==> config.mk <==
export PLATFORM = ihp-sg13g2
export DESIGN_NAME = prog_sequencer
export DESIGN_NICKNAME = d
export VERILOG_FILES = /design/src/rtl/prog_sequencer.sv
export SDC_FILE = /design/constraint.sdc
export NUM_CORES = 1
export LEC_CHECK = 0
export ABC_AREA = 1
export BUFFER_PORTS_ARGS = -buffer_cell sg13g2_buf_1
export CAP_MARGIN = 40
export CORE_ASPECT_RATIO = 1.25
export CORE_MARGIN = 20
export CORE_UTILIZATION = 45
export DETAILED_ROUTE_END_ITERATION = 10
export GPL_TIMING_DRIVEN = 0
export PLACE_DENSITY = 0.84
export RECOVER_POWER = 100
export SLEW_MARGIN = 20
export SYNTH_ARGS = -nofsm -noshare
export SYNTH_HDL_FRONTEND = slang
export SYNTH_SLANG_ARGS = --single-unit
==> constraint.sdc <==
create_clock -name Clk -period 2.9 [get_ports Clk]
set_clock_uncertainty 0.15 [all_clocks]
set_input_delay 0.145 -clock Clk [delete_from_list [all_inputs] [get_ports Clk]]
set_output_delay 0.145 -clock Clk [all_outputs]
set_load 0.01 [all_outputs]
==> src/rtl/prog_sequencer.sv <==
// Launch controller for the fetch unit: steps through up to three programs,
// jumps the PC to each program's base, forwards branches while running and times runs out.
module prog_sequencer #(
   parameter int              NUM_PROGS  = 3,
   parameter int              PW         = 10,
   parameter int              CW         = 16,
   parameter logic [PW-1:0]   PROG0_BASE = 10'd0,
   parameter logic [PW-1:0]   PROG1_BASE = 10'd256,
   parameter logic [PW-1:0]   PROG2_BASE = 10'd512,
   parameter logic [CW-1:0]   MAX_CYCLES = 16'hFFFF
) (
   input  logic           Clk,
   input  logic           Reset,
   input  logic           Go,
   input  logic           Halt,
   input  logic           BrTaken,
   input  logic           BrRel,
   input  logic [PW-1:0]  BrTarget,
   output logic           Start,
   output logic           Jump,
   output logic           BranchAbsOrRel,
   output logic [PW-1:0]  Target,
   output logic           Busy,
   output logic           Done,
   output logic           Timeout,
   output logic           AllDone,
   output logic [1:0]     ProgNum,
   output logic [CW-1:0]  CycleCnt
);

   localparam logic [1:0] S_IDLE = 2'd0;
   localparam logic [1:0] S_LOAD = 2'd1;
   localparam logic [1:0] S_RUN  = 2'd2;
   localparam logic [1:0] S_DONE = 2'd3;

   localparam logic [1:0]    LAST_PROG = 2'(NUM_PROGS);
   localparam logic [CW-1:0] CNT_LIMIT = MAX_CYCLES - CW'(1);
   localparam logic [CW-1:0] CNT_SAT   = {CW{1'b1}};

   logic [1:0]    state_q, state_d;
   logic [1:0]    prog_num_q, prog_num_d;
   logic [CW-1:0] cycle_cnt_q, cycle_cnt_d;
   logic          timeout_q, timeout_d;

   function automatic logic [PW-1:0] base_of(input logic [1:0] idx);
      case (idx)
         2'd0:    base_of = PROG0_BASE;
         2'd1:    base_of = PROG1_BASE;
         2'd2:    base_of = PROG2_BASE;
         default: base_of = {PW{1'b0}};
      endcase
   endfunction

   // Next-state, program index, run-cycle counter and timeout flag.
   always_comb begin
      state_d     = state_q;
      prog_num_d  = prog_num_q;
      cycle_cnt_d = cycle_cnt_q;
      timeout_d   = timeout_q;
      case (state_q)
         S_IDLE: begin
            if (Go && (prog_num_q < LAST_PROG)) begin
               state_d = S_LOAD;
            end else begin
               state_d = S_IDLE;
            end
         end
         S_LOAD: begin
            state_d     = S_RUN;
            cycle_cnt_d = {CW{1'b0}};
            timeout_d   = 1'b0;
         end
         S_RUN: begin
            if (cycle_cnt_q != CNT_SAT) begin
               cycle_cnt_d = cycle_cnt_q + CW'(1);
            end else begin
               cycle_cnt_d = cycle_cnt_q;
            end
            // Halt wins over the limit so a program ending on its last allowed cycle is not a timeout.
            if (Halt) begin
               state_d   = S_DONE;
               timeout_d = 1'b0;
            end else if (cycle_cnt_q == CNT_LIMIT) begin
               state_d   = S_DONE;
               timeout_d = 1'b1;
            end else begin
               state_d   = S_RUN;
            end
         end
         S_DONE: begin
            state_d = S_IDLE;
            if (prog_num_q != LAST_PROG) begin
               prog_num_d = prog_num_q + 2'd1;
            end else begin
               prog_num_d = prog_num_q;
            end
         end
         default: begin
            state_d = S_IDLE;
         end
      endcase
   end

   // State registers with asynchronous reset.
   always_ff @(posedge Clk or posedge Reset) begin
      if (Reset) begin
         state_q     <= S_IDLE;
         prog_num_q  <= 2'd0;
         cycle_cnt_q <= {CW{1'b0}};
         timeout_q   <= 1'b0;
      end else begin
         state_q     <= state_d;
         prog_num_q  <= prog_num_d;
         cycle_cnt_q <= cycle_cnt_d;
         timeout_q   <= timeout_d;
      end
   end

   // Fetch-unit controls decoded from state; RUN passes branches straight through.
   always_comb begin
      Start          = 1'b1;
      Jump           = 1'b0;
      BranchAbsOrRel = 1'b0;
      Target         = {PW{1'b0}};
      Busy           = 1'b0;
      Done           = 1'b0;
      case (state_q)
         S_IDLE: begin
            Start = 1'b1;
         end
         S_LOAD: begin
            Start  = 1'b0;
            Jump   = 1'b1;
            Target = base_of(prog_num_q);
            Busy   = 1'b1;
         end
         S_RUN: begin
            Start          = 1'b0;
            Busy           = 1'b1;
            Jump           = BrTaken & ~Halt;
            BranchAbsOrRel = BrRel;
            Target         = BrTarget;
         end
         S_DONE: begin
            Done = 1'b1;
         end
         default: begin
            Start = 1'b1;
         end
      endcase
   end

   assign Timeout  = timeout_q;
   assign CycleCnt = cycle_cnt_q;
   assign ProgNum  = prog_num_q;
   assign AllDone  = (prog_num_q == LAST_PROG);

endmodule

==> ihp-sg13g2_excerpts/config.mk <==
# From ihp-sg13g2/config.mk (excerpt)
# A value set with ?= is a default, which the design's own settings replace.
export DONT_USE_CELLS += \
sg13g2_lgcp_1 \
sg13g2_sighold \
sg13g2_slgcp_1 \
sg13g2_dfrbp_2
export MIN_ROUTING_LAYER    ?= Metal2
export MAX_ROUTING_LAYER    ?= Metal5
==> ihp-sg13g2_excerpts/tech.lef <==
# From ihp-sg13g2/lef/sg13g2_tech.lef (excerpt)
LAYER Metal2
  TYPE ROUTING ;
  DIRECTION VERTICAL ;
  PITCH 0.48 ;
  WIDTH 0.20 ;
END Metal2
LAYER Metal3
  TYPE ROUTING ;
  DIRECTION HORIZONTAL ;
  PITCH 0.42 ;
  WIDTH 0.20 ;
END Metal3
LAYER Metal4
  TYPE ROUTING ;
  DIRECTION VERTICAL ;
  PITCH 0.48 ;
  WIDTH 0.20 ;
END Metal4
LAYER Metal5
  TYPE ROUTING ;
  DIRECTION HORIZONTAL ;
  PITCH 0.42 ;
  WIDTH 0.20 ;
END Metal5
# From ihp-sg13g2/lef/sg13g2_stdcell.lef (excerpt)
SITE CoreSite
  CLASS CORE ;
  SIZE 0.48 BY 3.78 ;
END CoreSite
==> ihp-sg13g2_excerpts/setRC.tcl <==
# From ihp-sg13g2/setRC.tcl (excerpt)
# kohm/um and pF/um, for estimates until the routed wires are extracted.
set_layer_rc -layer Metal2 -resistance 2.53519E-03 -capacitance 1.69121E-04
set_layer_rc -layer Metal3 -resistance 1.54329E-03 -capacitance 1.82832E-04
set_layer_rc -layer Metal4 -resistance 6.31424E-04 -capacitance 1.66454E-04
set_layer_rc -layer Metal5 -resistance 6.84051E-04 -capacitance 8.57431E-05
set_wire_rc -signal -resistance 2.07259E-03 -capacitance 1.73072E-04
set_wire_rc -clock -resistance 2.48603E-03 -capacitance 1.44812E-04
==> ihp-sg13g2_excerpts/cells.lib <==
/* An excerpt, not the whole library; the values are those that the flow read. Cells: for some kinds
   of gate, the type with the most instances after synthesis of run 1. Some cells of the worst setup
   path after synthesis of run 1 are included. Delay tables are given for some arcs of that path,
   cut to the rows and columns near its slews and loads. Further tables are examples, with their
   first few index points only. Everything else is left out. */
/* ihp-sg13g2/lib/sg13g2_stdcell_typ_1p20V_25C.lib */
library (sg13g2_stdcell_typ_1p20V_25C) {
  delay_model : table_lookup;
  capacitive_load_unit (1,pf);
  leakage_power_unit : "1pW";
  time_unit : "1ns";
  voltage_unit : "1V";
  nom_temperature : 25;
  nom_voltage : 1.2;
  operating_conditions (sg13g2_stdcell_typ_1p20V_25C) {
    process : 1;
    temperature : 25;
    voltage : 1.2;
  }
  lu_table_template (TIMING_DELAY_7x7ds1) {
    variable_1 : input_net_transition;
    variable_2 : total_output_net_capacitance;
  }
  power_lut_template (passive_POWER_7x1ds1) {
    variable_1 : input_transition_time;
  }
  cell (sg13g2_dfrbpq_1) {
    area : 48.9888;
    cell_leakage_power : 510.516;
    pin (Q) {
      direction : "output";
      function : "IQ";
      timing () {
        related_pin : "CLK";
        timing_sense : non_unate;
        timing_type : rising_edge;
        cell_rise (TIMING_DELAY_7x7ds1) {
          index_1 ("0.0186, 0.0966");
          index_2 ("0.001, 0.0234");
          values ( \
            "0.156312, 0.221556", \
            "0.193883, 0.259702" \
          );
        }
      }
    }
    pin (CLK) {
      direction : "input";
      capacitance : 0.00276968;
      internal_power () {
        rise_power (passive_POWER_7x1ds1) {
          index_1 ("0.0186, 0.0966");
          values ( \
            "0.0110468, 0.0106605" \
          );
        }
      }
    }
    pin (D) {
      direction : "input";
      capacitance : 0.00141962;
    }
    pin (RESET_B) {
      direction : "input";
      capacitance : 0.00508666;
    }
    ff (IQ,IQN) {
      clear : "RESET_B'";
      clocked_on : "CLK";
      next_state : "D";
    }
  }
  cell (sg13g2_inv_1) {
    area : 5.4432;
    cell_leakage_power : 63.0032;
    pin (Y) {
      direction : "output";
      function : "!(A)";
    }
    pin (A) {
      direction : "input";
      capacitance : 0.00286745;
    }
  }
  cell (sg13g2_nand2_1) {
    area : 7.2576;
    cell_leakage_power : 81.2456;
    pin (Y) {
      direction : "output";
      function : "!(A*B)";
    }
    pin (A) {
      direction : "input";
      capacitance : 0.00288593;
    }
    pin (B) {
      direction : "input";
      capacitance : 0.00297812;
    }
  }
  cell (sg13g2_nand2_2) {
    area : 10.8864;
    pin (Y) {
      direction : "output";
      function : "!(A*B)";
      timing () {
        related_pin : "A";
        timing_sense : negative_unate;
        timing_type : combinational;
        cell_fall (TIMING_DELAY_7x7ds1) {
          index_1 ("0.0186, 0.0966, 0.174, 0.3294");
          index_2 ("0.001, 0.0468, 0.078");
          values ( \
            "0.027759, 0.128487, 0.194985", \
            "0.0486642, 0.169885, 0.237191", \
            "0.0604594, 0.205843, 0.277278", \
            "0.0763355, 0.262417, 0.345925" \
          );
        }
      }
    }
    pin (A) {
      direction : "input";
      capacitance : 0.00559162;
    }
    pin (B) {
      direction : "input";
      capacitance : 0.00571313;
    }
  }
  cell (sg13g2_nor3_2) {
    area : 16.3296;
    pin (Y) {
      direction : "output";
      function : "!(A+B+C)";
      timing () {
        related_pin : "C";
        timing_sense : negative_unate;
        timing_type : combinational;
        cell_rise (TIMING_DELAY_7x7ds1) {
          index_1 ("0.0186, 0.0966");
          index_2 ("0.001, 0.0468");
          values ( \
            "0.0462979, 0.253526", \
            "0.0695274, 0.282839" \
          );
        }
      }
    }
    pin (A) {
      direction : "input";
      capacitance : 0.00575969;
    }
    pin (B) {
      direction : "input";
      capacitance : 0.0057518;
    }
    pin (C) {
      direction : "input";
      capacitance : 0.00557185;
    }
  }
  cell (sg13g2_o21ai_1) {
    area : 9.072;
    pin (Y) {
      direction : "output";
      function : "!((A1+A2)*B1)";
      timing () {
        related_pin : "A2";
        timing_sense : negative_unate;
        timing_type : combinational;
        cell_rise (TIMING_DELAY_7x7ds1) {
          index_1 ("0.0186, 0.0966, 0.174");
          index_2 ("0.001, 0.0234");
          values ( \
            "0.0584838, 0.216364", \
            "0.0878974, 0.251992", \
            "0.108542, 0.286795" \
          );
        }
      }
    }
    pin (A1) {
      direction : "input";
      capacitance : 0.00337155;
    }
    pin (A2) {
      direction : "input";
      capacitance : 0.0033406;
    }
    pin (B1) {
      direction : "input";
      capacitance : 0.00320963;
    }
  }
}
# Yosys cells after proc, flatten, opt, wreduce, memory -nomap -nowiden
# Cells that the tools add are included.
# W data, S select, Z words.
[classes] eq_ne=11 n_addsub=2 shift=0 reduce_logical=7 order_cmp=1 n_div=0 n_mul=0 n_bitwise=2 mux=16
[ops] cell="$pmux W10 S2" n=2
[ops] cell="$pmux W16 S2" n=1
[ops] cell="$add A16 B1 Y16 const B" n=1
[ops] cell="$eq A16 B16 Y1 const B" n=1
[ops] cell="$mux W16" n=1
[ops] cell="$ne A16 B16 Y1 const B" n=1
[ops] cell="$mux W1" n=9
[ops] cell="$eq A2 B2 Y1 const B" n=4
[ops] cell="$pmux W2 S4" n=1
[ops] cell="$reduce_and A2 Y1" n=3
[ops] cell="$eq A2 B1 Y1 const B" n=2
[ops] cell="$ne A2 B2 Y1 const B" n=2
[ops] cell="$pmux W1 S2" n=2
[ops] cell="$ne A3 B3 Y1 const B" n=1
[ops] cell="$add A2 B1 Y2 const B" n=1
[ops] cell="$logic_not A2 Y1" n=1
[ops] cell="$lt A2 B2 Y1 const B" n=1
[ops] cell="$reduce_bool A2 Y1" n=1
[ops] cell="$reduce_or A2 Y1" n=1
[ops] cell="$and A1 B1 Y1" n=1
[ops] cell="$logic_and A1 B1 Y1" n=1
[ops] cell="$not A1 Y1" n=1
[totals] regBits=21 latchBits=0 out_inout_bits=35 mem_bits_rw=0 in_bits=16 memories=0 romBits=0

# Longest topological paths before layout
# Gate-level depths: netlist of run 1.
[logic_depth] ltp_word=4 ltp_mapped=9 ltp_nobuf=9

# Least setup slack after synthesis of run 1
# OpenSTA, ideal clock, no wires.
[synth_timing] path_type="register to register" startpoint="reg cycle_cnt_q[0] (netlist: CycleCnt[0])" endpoint="reg cycle_cnt_q[3] (netlist: CycleCnt[3])" slack_ns=1.780 t_arrival_ns=0.843 stages_incl_launch_ff=8 required_ns=2.623 cell_sequence="dfrbpq_1 > nand2_2 > nor3_2 > nand2_2 > nor3_2 > nor2_2 > buf_8 > o21ai_1"
[synth_via] elab_chain_len=3 elab_cells_between_ends=6 classes_between="1 x add/sub; 2 x eq/ne; 2 x mux; 1 x reduce/logical"
[synth_rtl] item="start, declared" line="42" rtl="logic [CW-1:0] cycle_cnt_q, cycle_cnt_d;"
[synth_rtl] item="start signal, assigned" line="109" rtl="cycle_cnt_q <= {CW{1'b0}};"
[synth_rtl] item="start signal, assigned" line="114" rtl="cycle_cnt_q <= cycle_cnt_d;"
[synth_rtl] item="$add A16 B1 Y16 / $ne A16 B16 Y1 (equally long branches)" line="75, 74"
[synth_rtl] item="$mux W16 / $ne A2 B2 Y1 (equally long branches)"
[synth_rtl] item="$pmux W16 S2 / $reduce_and A2 Y1 (equally long branches)"
# Parallel ways exist; a longest one is shown, timed or not. The select of a mux whose other input is x is not followed.
# A chain may end at the register's enable or synchronous reset.

# Worst setup path in the final report of run 1
[layout_timing] startpoint="reg cycle_cnt_q[0] (netlist: CycleCnt[0])" endpoint="reg cycle_cnt_q[10] (netlist: CycleCnt[10])"
# Same word-level chain as after synthesis.

# Cells and area after synthesis of run 1, for the excerpt's cell types
[synth_cell_usage] cell="nand2_1" n=31 area_um2=225.0
[synth_cell_usage] cell="inv_1" n=26 area_um2=141.5
[synth_cell_usage] cell="dfrbpq_1" n=21 area_um2=1028.8
[synth_cell_usage] cell="o21ai_1" n=18 area_um2=163.3
[synth_cell_usage] cell="nand2_2" n=4 area_um2=43.5
[synth_cell_usage] cell="nor3_2" n=2 area_um2=32.7
[synth_cell_usage] cell="types not in the excerpt (16)" n=66 area_um2=613.3
[synth_cell_usage] cell="all cells" n=168 area_um2=2248.0

# Cell delays on the worst setup path before layout of run 1
# OpenSTA, ideal clock, no wires.
[synth_launch] path_type="register to register" launch_clock_arrival_ns=0.0000
[synth_path_arcs] cell="dfrbpq_1" arc="CLK to Q" edges="rise to rise" in_slew_ns=0.0000 load_pF=0.0218 cell_delay_ns=0.2079 out_arrival_ns=0.2079
[synth_path_arcs] cell="nand2_2" arc="B to Y" edges="rise to fall" in_slew_ns=0.0972 load_pF=0.0166 cell_delay_ns=0.0958 out_arrival_ns=0.3038
[synth_path_arcs] cell="nor3_2" arc="C to Y" edges="fall to rise" in_slew_ns=0.0704 load_pF=0.0147 cell_delay_ns=0.1248 out_arrival_ns=0.4285
[synth_path_arcs] cell="nand2_2" arc="A to Y" edges="rise to fall" in_slew_ns=0.1326 load_pF=0.0114 cell_delay_ns=0.0844 out_arrival_ns=0.5129
[synth_path_arcs] cell="nor3_2" arc="B to Y" edges="fall to rise" in_slew_ns=0.0645 load_pF=0.0058 cell_delay_ns=0.1007 out_arrival_ns=0.6136
[synth_path_arcs] cell="nor2_2" arc="B to Y" edges="rise to fall" in_slew_ns=0.0823 load_pF=0.0169 cell_delay_ns=0.0668 out_arrival_ns=0.6803
[synth_path_arcs] cell="buf_8" arc="A to X" edges="fall to fall" in_slew_ns=0.0684 load_pF=0.0315 cell_delay_ns=0.0976 out_arrival_ns=0.7780
[synth_path_arcs] cell="o21ai_1" arc="A2 to Y" edges="fall to rise" in_slew_ns=0.0289 load_pF=0.0014 cell_delay_ns=0.0653 out_arrival_ns=0.8433
[synth_path_end] t_arrival_ns=0.8433 required_ns=2.6232 slack_ns=1.7799

==> results of run 1 <==
[area by class of cell]
type                    count  area share [%]
flip-flops and latches     21            38.0
repair buffers             56            15.0
clock inverters             3           0.603
multi-input cells         115            36.7
inverters                  29            5.90
plain buffers               3            1.14
clock buffers               5            2.68
[kinds of logic after synthesis]
group	synth area share, %
compound gates	8.64
simple gates	35.4
xor+xnor	1.29
buf+inv	8.96
flops	45.8
[flip-flops by register name (all words and copies together) (netlist names)]
register	flops
CycleCnt	16
state_q	2
ProgNum	2
Timeout	1
[worst register-to-register path: stages (launching register included)]
cell	delay, ns
dfrbpq_1	0.21
nand2_2	0.09
nor3_1	0.21
nand2_1	0.16
nor3_1	0.13
nor2_1	0.08
dlygate4sd3_1	0.43
buf_1	0.16
o21ai_1	0.14
[cells in the final DEF, fill, tap and decap left out]
master	n
a21o_1	1
a21oi_1	2
buf_1	58
buf_4	5
dfrbpq_1	21
dlygate4sd3_1	1
inv_1	31
inv_2	1
nand2_1	32
nand2_2	3
nand2b_1	4
nand3_1	16
nand3b_1	1
nand4_1	2
nor2_1	15
nor2_2	2
nor2b_1	12
nor2b_2	1
nor3_1	4
o21ai_1	18
xnor2_1	1
xor2_1	1
[metrics by stage]
stage | worst slack, ns | total power [µW]
after floorplan | 1.78 | 707
after global placement | 1.69 | 820
after detailed placement | 1.50 | 839
after CTS | 1.40 | 968
after global routing | 0.832 | 1010
final | 0.997 | 939
[where the power goes]
part	internal, µW	switching, µW	total [µW]
registers	465	30.5	496
clock network	66.5	62.0	129
logic	110	205	315
[per-layer routing]
metal / GRT usage, % / wire length, µm / share of wire (%)
Metal2: 14.5 / 2370 / 52
Metal3: 8.96 / 2090 / 46
Metal5: 0 / 0 / 0
Metal4: 0 / 95 / 2.1
[worst paths after layout]
| kind | from | end | slack [ns] | cells past startpoint |
|---|---|---|---|---|
| max in group asynchronous | Reset | CycleCnt[15] | 2.11 | 4 |
| hold reg to reg | Timeout | Timeout | 0.15 | 2 |
| setup / recovery | CycleCnt[0] | CycleCnt[10] | 1.0 | 8 |
| setup reg to reg | CycleCnt[0] | CycleCnt[10] | 1.0 | 8 |
| hold / removal | Go | state_q[0] | 0.008 | 3 |
| min in group asynchronous | Reset | CycleCnt[2] | 0.20 | 3 |
==> summary.txt, run 1 <==
Outcome
  • Run status: finished, final reports clean

Layout
  • Multi-input logic area: 992 µm²
  • Layout fillers: 292
  • Core utilization of the finished layout: 56.9%
  • Sequential Area: 1030 µm²
  • Fraction of final layout cells sized beyond drive strength 1: 5.17%
  • Final #Nets: 247
  • Area delta synth->final: 20.4%
  • Fin cells: 232
  • Final Cell Area: 2710 µm²
  • Number of antenna repair diodes: 0

Worst setup path
  • Setup crit start kind: register
  • Family with the most delay on the worst path: simple AND/OR/NAND/NOR gates
  • CP Max Fanout: 8
  • Max stage delay cell, worst path: dlygate4sd3_1
  • CP Data Arrival Time: 1.80 ns
  • Cell chain of the critical path: nand2_2 -> nor3_1 -> nand2_1 -> nor3_1 -> nor2_1 -> dlygate4sd3_1 -> buf_1 -> o21ai_1
  • Critical path buffers and inverters: 2
  • Crit Path Category: register to register
  • Critical path capture point type: register
  • Critical path's largest stage delay: 0.43 ns
  • Worst endpoint required time: 2.80 ns
  • Most common cell type on the critical path: nor3_1

STA
  • Final total negative setup slack: 0 ns
  • Tcrit/Tclk final: 65.6%
  • Max Transition Viols Final: 0
  • Post-layout min period: 1.90 ns
  • Maximum achievable frequency: 0.526 GHz
  • Unrepaired setup endpoints after global routing: no
  • Final setup viols: 0
  • Relative max-transition margin: 90.4%
  • Worst hold slack across all endpoints: 0.00826 ns
  • Number of hold violations in the final report: 0
  • Actual slew at the worst max-slew pin: 0.240 ns
  • Max-fanout violation count: 0

Placed design
  • Port Buffers: 50
  • Final weighted congestion in routability-driven placement: 0.596
  • Post-DP Area: 2650 µm²
  • Count of placed standard cells including taps: 224
  • HPWL reported at the end of detailed placement: 3920 µm

Routing
  • Remaining routing DRC violations: 0
  • Number of detailed-routing iterations run before antenna repair: 4
  • Routed len/inst: 19.6 µm
  • Routed WL: 4560 µm
  • Number of nets with antenna violations after routing: 0
  • Vias per std cell: 5.07
  • Total via count after detailed routing: 1176
  • Detailed Route Iter0 Violations: 54

Clock network
  • Cell at the root of the clock tree: buf_4
  • Clock Tree Buf Depth: 2
  • Clock tree from TritonCTS: done
  • Worst-path clk slew: 0.04 ns
  • CTS H-tree depth: 2
  • Number of buffers inserted during clock tree synthesis: 5
  • Clk Latency, worst-skew pair: 0.19 ns
  • CTS Hold Buffers Added: 0
  • Resized Gates After CTS: 0
  • Postcts setup bufs: 0
  • Sinks on Clock Net: 21

Die
  • Die X: 103 µm
  • Cell Rows: 20
  • Placeable core region: 4750 µm²
  • Die ar.: 12300 µm²
  • I/O Pins: 51
  • Height of the chip: 119 µm
  • Starting Density: 47.3%
  • Well Taps: 0

Synth
  • Cell taking the most area after synthesis: dfrbpq_1
  • Synth Instances: 168
  • Post-Syn Nets: 184
  • Sequential element share of the synthesized area: 45.8%
  • Library cell with the highest instance count after synthesis: nand2_1
  • Post-synthesis instance area: 2250 µm²
  • Area share of the largest cell type after synthesis: 45.8%
  • Top FF cell, synth: dfrbpq_1
  • Per-instance average area after synthesis: 13.4 µm²
  • Flop and latch count out of synthesis: 21
  • Number of warnings issued by yosys: 1
  • Distinct cell type count of the synthesized netlist: 22
  • Most numerous cell types in the synthesized netlist: nand2_1 (31), inv_1 (26), dfrbpq_1 (21), o21ai_1 (18), nand3_1 (16)
  • Top cells by area in the synthesized netlist: dfrbpq_1 (46%), nand2_1 (10%), o21ai_1 (7.3%)

GRT
  • Pin count of the biggest net entering global routing: 9
  • All-Layer GR Usage: 5.67%
  • Wire length of the first global-routing pass: 7580 µm
  • Overflow after GRT: 0
  • Vias in the first global route: 1216
  • Number of antenna violations at the first check in global routing: 0

Flow run
  • Max-cap violation count: 0

Worst hold path
  • Worst min-delay path class: input port to register

Power and ir drop
  • Power density of the placed cells: 347 nW/µm²
  • Worst-case vdd ir drop: 3.65 mV
  • LEAKAGE: 0.135 µW
No activity file was read; power rests on OpenSTA's default activity.
==> inputs of run 2 (changes only) <==
--- a/config.mk
+++ b/config.mk
@@ -13,7 +13,7 @@
 export CORE_UTILIZATION = 45
 export DETAILED_ROUTE_END_ITERATION = 10
 export GPL_TIMING_DRIVEN = 0
-export PLACE_DENSITY = 0.84
+export PLACE_DENSITY = 0.87
 export RECOVER_POWER = 100
 export SLEW_MARGIN = 20
 export SYNTH_ARGS = -nofsm -noshare
==> constraint.sdc (replaced) <==
create_clock -name Clk -period 1.6 [get_ports Clk]
set_clock_uncertainty 0.15 [all_clocks]
set_input_delay 0.08 -clock Clk [delete_from_list [all_inputs] [get_ports Clk]]
set_output_delay 0.08 -clock Clk [all_outputs]
set_load 0.01 [all_outputs]
==> run 2 against run 1 <==
Compared with the run above: via count is 0.34% lower; die area stayed put; register-to-register slack got worse by 0.84 ns; sequential power rose by 81%; global-route usage decreased by 0.10 points; final cell count up 0.86%; wire length down 0.39%; non-clock buffer count rose by 2; critical endpoint unchanged; sequential share of layout area down 0.70 points.
==> summary.txt, run 2 (same netlist as run 1, synthesis figures left out) <==
Worst setup path
  • CP Data Arrival Time: 1.35 ns (-0.45 ns)
  • Critical path buffers and inverters: 3 (+1)
  • Crit Path Category: register to register
  • Beginning of the critical path: CycleCnt[3]
  • Cell chain of the critical path: inv_1 -> nor3_2 -> nand2_1 -> nor3_1 -> nor2_2 -> buf_8 -> buf_1 -> o21ai_1
  • Max stage delay cell, worst path: dfrbpq_1
  • CP Max Fanout: 8 (unchanged)
  • Worst reg2reg path startpoint: CycleCnt[3]
  • Critical path capture point type: register
  • Setup crit start kind: register
  • Critical path's largest stage delay: 0.22 ns (-0.21 ns)
  • Worst endpoint required time: 1.51 ns (-1.29 ns)
  • Family with the most delay on the worst path: simple AND/OR/NAND/NOR gates

Layout
  • Fraction of final layout cells sized beyond drive strength 1: 6.41% (+1.2 points)
  • Number of antenna repair diodes: 0 (unchanged)
  • Final #Nets: 249 (+0.81%)
  • Leading cell types in the layout, fill and taps excluded: buf_1 (58), nand2_1 (32), inv_1 (31), dfrbpq_1 (21), o21ai_1 (18)
  • Final Cell Area: 2760 µm² (+1.9%)
  • Area delta synth->final: 22.7%
  • Max FFs per register: 16 (unchanged)
  • Most frequent standard cell in the layout excluding fill and tap cells: buf_1

Die
  • I/O Pins: 51 (unchanged)
  • Starting Density: 47.3% (unchanged)
  • Cell Rows: 20 (unchanged)
  • Placeable core region: 4750 µm² (unchanged)
  • Well Taps: 0 (unchanged)
  • Die X: 103 µm (unchanged)
  • Die ar.: 12300 µm² (unchanged)
  • Height of the chip: 119 µm (unchanged)

Clock network
  • Resized Gates After CTS: 0 (unchanged)
  • Clock Tree Buf Depth: 2 (unchanged)
  • Postcts setup bufs: 0 (unchanged)
  • Number of buffers inserted during clock tree synthesis: 5 (unchanged)
  • Cell at the root of the clock tree: buf_4
  • Clock tree from TritonCTS: done
  • Clk Latency, worst-skew pair: 0.19 ns (about the same)
  • Worst-path clk slew: 0.04 ns (about the same)
  • CTS H-tree depth: 2 (unchanged)
  • Sinks on Clock Net: 21 (unchanged)

Routing
  • Routed len/inst: 19.4 µm (-1.2%)
  • Routed WL: 4540 µm (-0.39%)
  • Number of detailed-routing iterations run before antenna repair: 4 (unchanged)
  • Detailed Route Iter0 Violations: 38 (-30%)
  • Vias per std cell: 5.01 (-1.2%)
  • Sum of Metal4 wire segment lengths after detailed routing: 43 µm (-55%)
  • Sum of routed wire segments on Metal2: 2370 µm (-0.13%)
  • Sum of Metal3 wire segment lengths after detailed routing: 2130 µm (+1.8%)
  • Number of nets with antenna violations after routing: 0 (unchanged)
  • Total via count after detailed routing: 1172 (-0.34%)
  • Remaining routing DRC violations: 0 (unchanged)

STA
  • Tcrit/Tclk final: 90.4% (+25 points)
  • Final setup viols: 0 (unchanged)
  • Actual slew at the worst max-slew pin: 0.217 ns (-0.0222 ns)
  • Max-fanout violation count: 0 (unchanged)
  • Final total negative setup slack: 0 ns (unchanged)
  • Max Transition Viols Final: 0 (unchanged)
  • Number of hold violations in the final report: 0 (unchanged)
  • Relative max-transition margin: 91.3% (+0.89 points)
  • Maximum achievable frequency: 0.692 GHz (+32%)
  • Worst hold slack across all endpoints: 0.118 ns (+0.110 ns)
  • Unrepaired setup endpoints after global routing: no
  • Post-layout min period: 1.45 ns (-0.457 ns)

GRT
  • All-Layer GR Usage: 5.57% (-0.10 points)
  • Pin count of the biggest net entering global routing: 9 (unchanged)
  • Number of antenna violations at the first check in global routing: 0 (unchanged)
  • Wire length of the first global-routing pass: 7440 µm (-1.8%)
  • Vias in the first global route: 1212 (-0.33%)
  • Overflow after GRT: 0 (unchanged)

Placed design
  • HPWL reported at the end of detailed placement: 3850 µm (-1.7%)
  • Final weighted congestion in routability-driven placement: 0.614 (+3.0%)
  • Post-DP Area: 2650 µm² (unchanged)
  • Port Buffers: 50 (unchanged)

Power and ir drop
  • Worst-case vdd ir drop: 5.44 mV (+49%)
  • Power density of the placed cells: 630 nW/µm² (+82%)
  • Final total power: 1740 µW (+85%)
  • LEAKAGE: 0.133 µW (-1.7%)

Worst hold path
  • Worst min-delay path class: input port to asynchronous set/reset pin

Flow run
  • Max-cap violation count: 0 (unchanged)

Outcome
  • Run status: finished, final reports clean
run 2: routing by layer:
layer | vias up | part of all wire [%] | GRT usage [%]
Metal1 | 676 | - | -
Metal2 | 483 | 52 | 14.2
Metal3 | 13 | 47 | 8.81
Metal4 | 0 | 0.95 | 0
Metal5 | - | 0 | 0
run 2: tightest hold or removal path, cell delays in order:
cell,delay (ns)
buf_1,0.05
inv_1,0.03
buf_1,0.16
run 2: area by class of cell:
cell class / count / area [µm²]
Inverter: 29 / 160
Clock inverter: 3 / 16.3
Timing Repair Buffer: 58 / 439
Clock buffer: 5 / 72.6
Multi-Input combinational cell: 115 / 1000
Buffer: 3 / 38.1
Sequential cell: 21 / 1030
Fill cell: 282 / 2000
run 2: timing repair:
action,4_1_cts,5_1_grt
endpoints found under the hold margin,2,0
hold buffers,2,0
setup endpoints to repair,0,0
run 2: path summary, 6_finish.rpt:
kind | slack (ns) | cells after the start | end
min | 0.12 | 3 | CycleCnt[3]
min reg2reg | 0.15 | 2 | Timeout
min in group Clk | 0.15 | 2 | Timeout
max reg2reg | 0.15 | 8 | CycleCnt[10]
max in group asynchronous | 0.90 | 4 | CycleCnt[11]
max | 0.15 | 8 | CycleCnt[10]
run 2: metrics by stage:
| stage | utilization (%) | instances | setup slack, ns |
|---|---|---|---|
| CTS | 58.4 | 234 | 0.167 |
| detailed placement | 55.8 | 224 | 0.231 |
| global placement | 54.9 | 218 | 0.394 |
| floorplan | - | 168 | 0.480 |
| global route | 58.0 | 234 | 0.0320 |
| finish | 58.0 | 234 | 0.154 |
run 2: power by group:
part	switching [µW]	internal [µW]	total, µW
registers	55.6	843	899
logic	381	220	601
clock network	117	121	237
==> inputs of run 3 (changes only) <==
--- a/config.mk
+++ b/config.mk
@@ -12,7 +12,6 @@
 export CORE_MARGIN = 20
 export CORE_UTILIZATION = 45
 export DETAILED_ROUTE_END_ITERATION = 10
-export GPL_TIMING_DRIVEN = 0
 export PLACE_DENSITY = 0.87
 export RECOVER_POWER = 100
 export SLEW_MARGIN = 20
==> run 3 against run 2 <==
Compared with the run above: power down 2.3%; global-route usage is 0.35 points higher; design area is 0.26% lower; non-clock buffer count did not move; sequential cell count unchanged; first-iteration DRC count rose by 87%; critical path type is now register to output port; utilization is 0.15 points lower; final cell count unchanged.
==> summary.txt, run 3 (same netlist as run 1, synthesis figures left out) <==
Outcome
  • Run status: finished, final reports clean

Worst setup path
  • Max stage delay cell, worst path: dfrbpq_1
  • Family with the most delay on the worst path: buffers and inverters
  • Cell chain of the critical path: inv_1 -> nor2_2 -> inv_1 -> buf_1 -> buf_1 -> nor2b_1 -> buf_1
  • CP Data Arrival Time: 1.20 ns (-0.15 ns)
  • Critical path's largest stage delay: 0.22 ns (about the same)
  • Worst endpoint required time: 1.37 ns (-0.14 ns)
  • Crit Path Category: register to output port
  • Worst reg2reg setup slack: 0.20 ns (+0.05 ns)
  • Critical path capture point type: output port
  • CP Max Fanout: 7 (-1)
  • Setup crit start kind: register
  • Critical path buffers and inverters: 5 (+2)
  • Most common cell type on the critical path: buf_1

STA
  • Tcrit/Tclk final: 89.3% (-1.0 points)
  • Final total negative setup slack: 0 ns (unchanged)
  • Final setup viols: 0 (unchanged)
  • Relative max-transition margin: 90.8% (-0.52 points)
  • Max-fanout violation count: 0 (unchanged)
  • Max Transition Viols Final: 0 (unchanged)
  • Actual slew at the worst max-slew pin: 0.230 ns (+0.0130 ns)
  • Number of hold violations in the final report: 0 (unchanged)
  • Maximum achievable frequency: 0.700 GHz (+1.2%)
  • Post-layout min period: 1.43 ns (-0.0167 ns)
  • Unrepaired setup endpoints after global routing: no

Clock network
  • Sinks on Clock Net: 21 (unchanged)
  • Clk Latency, worst-skew pair: 0.19 ns (about the same)
  • Clock Tree Buf Depth: 2 (unchanged)
  • Cell at the root of the clock tree: buf_4
  • CTS H-tree depth: 2 (unchanged)
  • Worst-path clk slew: 0.05 ns (about the same)
  • Clock tree from TritonCTS: done
  • Number of buffers inserted during clock tree synthesis: 5 (unchanged)

GRT
  • Vias in the first global route: 1214 (+0.17%)
  • All-Layer GR Usage: 5.92% (+0.35 points)
  • Overflow after GRT: 0 (unchanged)
  • Pin count of the biggest net entering global routing: 9 (unchanged)
  • Wire length of the first global-routing pass: 7780 µm (+4.6%)
  • Number of antenna violations at the first check in global routing: 0 (unchanged)

Power and ir drop
  • Internal: 1150 µW (-2.8%)
  • Combinational cell fraction of total power: 32.9% (-1.7 points)
  • Switching fraction of total power: 32.1% (+0.30 points)
  • Clock share of power: 14.2% (+0.5 points)
  • Final total power: 1700 µW (-2.3%)
  • Worst-case vdd ir drop: 7.63 mV (+40%)
  • LEAKAGE: 0.135 µW (+1.2%)
  • Power density of the placed cells: 617 nW/µm² (-2.1%)
  • Sw Pwr: 545 µW (-1.4%)
  • Share of total power in sequential cells: 52.9% (+1.1 points)

Layout
  • Leading cell types in the layout, fill and taps excluded: buf_1 (58), nand2_1 (32), inv_1 (31), dfrbpq_1 (21), o21ai_1 (18)
  • Final Cell Area: 2750 µm² (-0.26%)
  • Most frequent standard cell in the layout excluding fill and tap cells: buf_1
  • Fraction of final layout cells sized beyond drive strength 1: 5.98% (-0.43 points)
  • Core utilization of the finished layout: 57.9% (-0.15 points)
  • Area delta synth->final: 22.4%
  • Number of antenna repair diodes: 0 (unchanged)
  • Final #Nets: 249 (unchanged)
  • Max FFs per register: 16 (unchanged)

Die
  • Height of the chip: 119 µm (unchanged)
  • Die ar.: 12300 µm² (unchanged)
  • Die X: 103 µm (unchanged)
  • Well Taps: 0 (unchanged)
  • Cell Rows: 20 (unchanged)
  • Starting Density: 47.3% (unchanged)
  • I/O Pins: 51 (unchanged)
  • Placeable core region: 4750 µm² (unchanged)

Routing
  • Sum of Metal3 wire segment lengths after detailed routing: 2230 µm (+4.8%)
  • Routed WL: 4780 µm (+5.4%)
  • Sum of Metal4 wire segment lengths after detailed routing: 186 µm (+330%)
  • Number of nets with antenna violations after routing: 0 (unchanged)
  • Vias per std cell: 5.26 (+4.9%)
  • Detailed Route Iter0 Violations: 71 (+87%)
  • Remaining routing DRC violations: 0 (unchanged)
  • Uppermost routed layer: Metal4
  • Sum of routed wire segments on Metal2: 2370 µm (-0.13%)
  • Routed len/inst: 20.4 µm (+5.4%)
  • Total via count after detailed routing: 1230 (+4.9%)
  • Number of detailed-routing iterations run before antenna repair: 4 (unchanged)

Placed design
  • Post-DP Area: 2630 µm² (-0.89%)
  • Final weighted congestion in routability-driven placement: 0.607 (-1.1%)
  • HPWL reported at the end of detailed placement: 3950 µm (+2.6%)
  • Port Buffers: 50 (unchanged)

Worst hold path
  • Worst min-delay path class: register to register

Flow run
  • Max-cap violation count: 0 (unchanged)
-- run 3: metal layers --
metal	GRT usage, %	vias up
Metal2	15.4	536
Metal5	0	-
Metal4	0	0
Metal1	-	672
Metal3	9.19	22
-- run 3: area by class of cell --
class | instances | area (µm²)
fill | 280 | 2000
clock buffer | 5 | 72.6
sequential | 21 | 1030
multi-input combinational | 115 | 1000
inverter | 29 | 160
clock inverter | 3 | 16.3
timing repair buffer | 61 | 470
-- run 3: path summary, 6_finish.rpt --
path                                  end  depth (start not counted)        start
setup reg to reg              CycleCnt[5]                          7  CycleCnt[3]
hold reg to reg                   Timeout                          2      Timeout
hold / removal                    Timeout                          2      Timeout
setup / recovery           BranchAbsOrRel                          7   state_q[1]
max in group asynchronous    CycleCnt[14]                          4        Reset
min in group asynchronous     CycleCnt[0]                          3        Reset
-- run 3: power groups by stage --
stage                     Combinational [µW]  Clock (µW)  Sequential (µW)
final                                    557         241              898
after global routing                     635         275              908
after CTS                                574         251              899
after detailed placement                 565           0              908
after global placement                   562           0              906
after floorplan                          367           0              914
-- run 3: stage by stage --
stage	std cells	hold WS, ns	setup slack [ns]
floorplan	168	0.0451	0.480
global placement	223	0.134	0.301
detailed placement	223	0.140	0.271
CTS	234	0.153	0.160
global route	234	0.174	0.0414
finish	234	0.155	0.171
-- run 3: timing repair --
item | in CTS | in global routing
hold buffers | 3 | 0
resized for setup | 0 | 0
setup buffers | 0 | 0
hold endpoints to repair | 3 | 0
-- run 3: tightest hold or removal path: cells and delay by family (launching register included) --
family	cells	cell delay (ns)
AND/OR/NAND/NOR	2	0.09
flip-flops	1	0.19
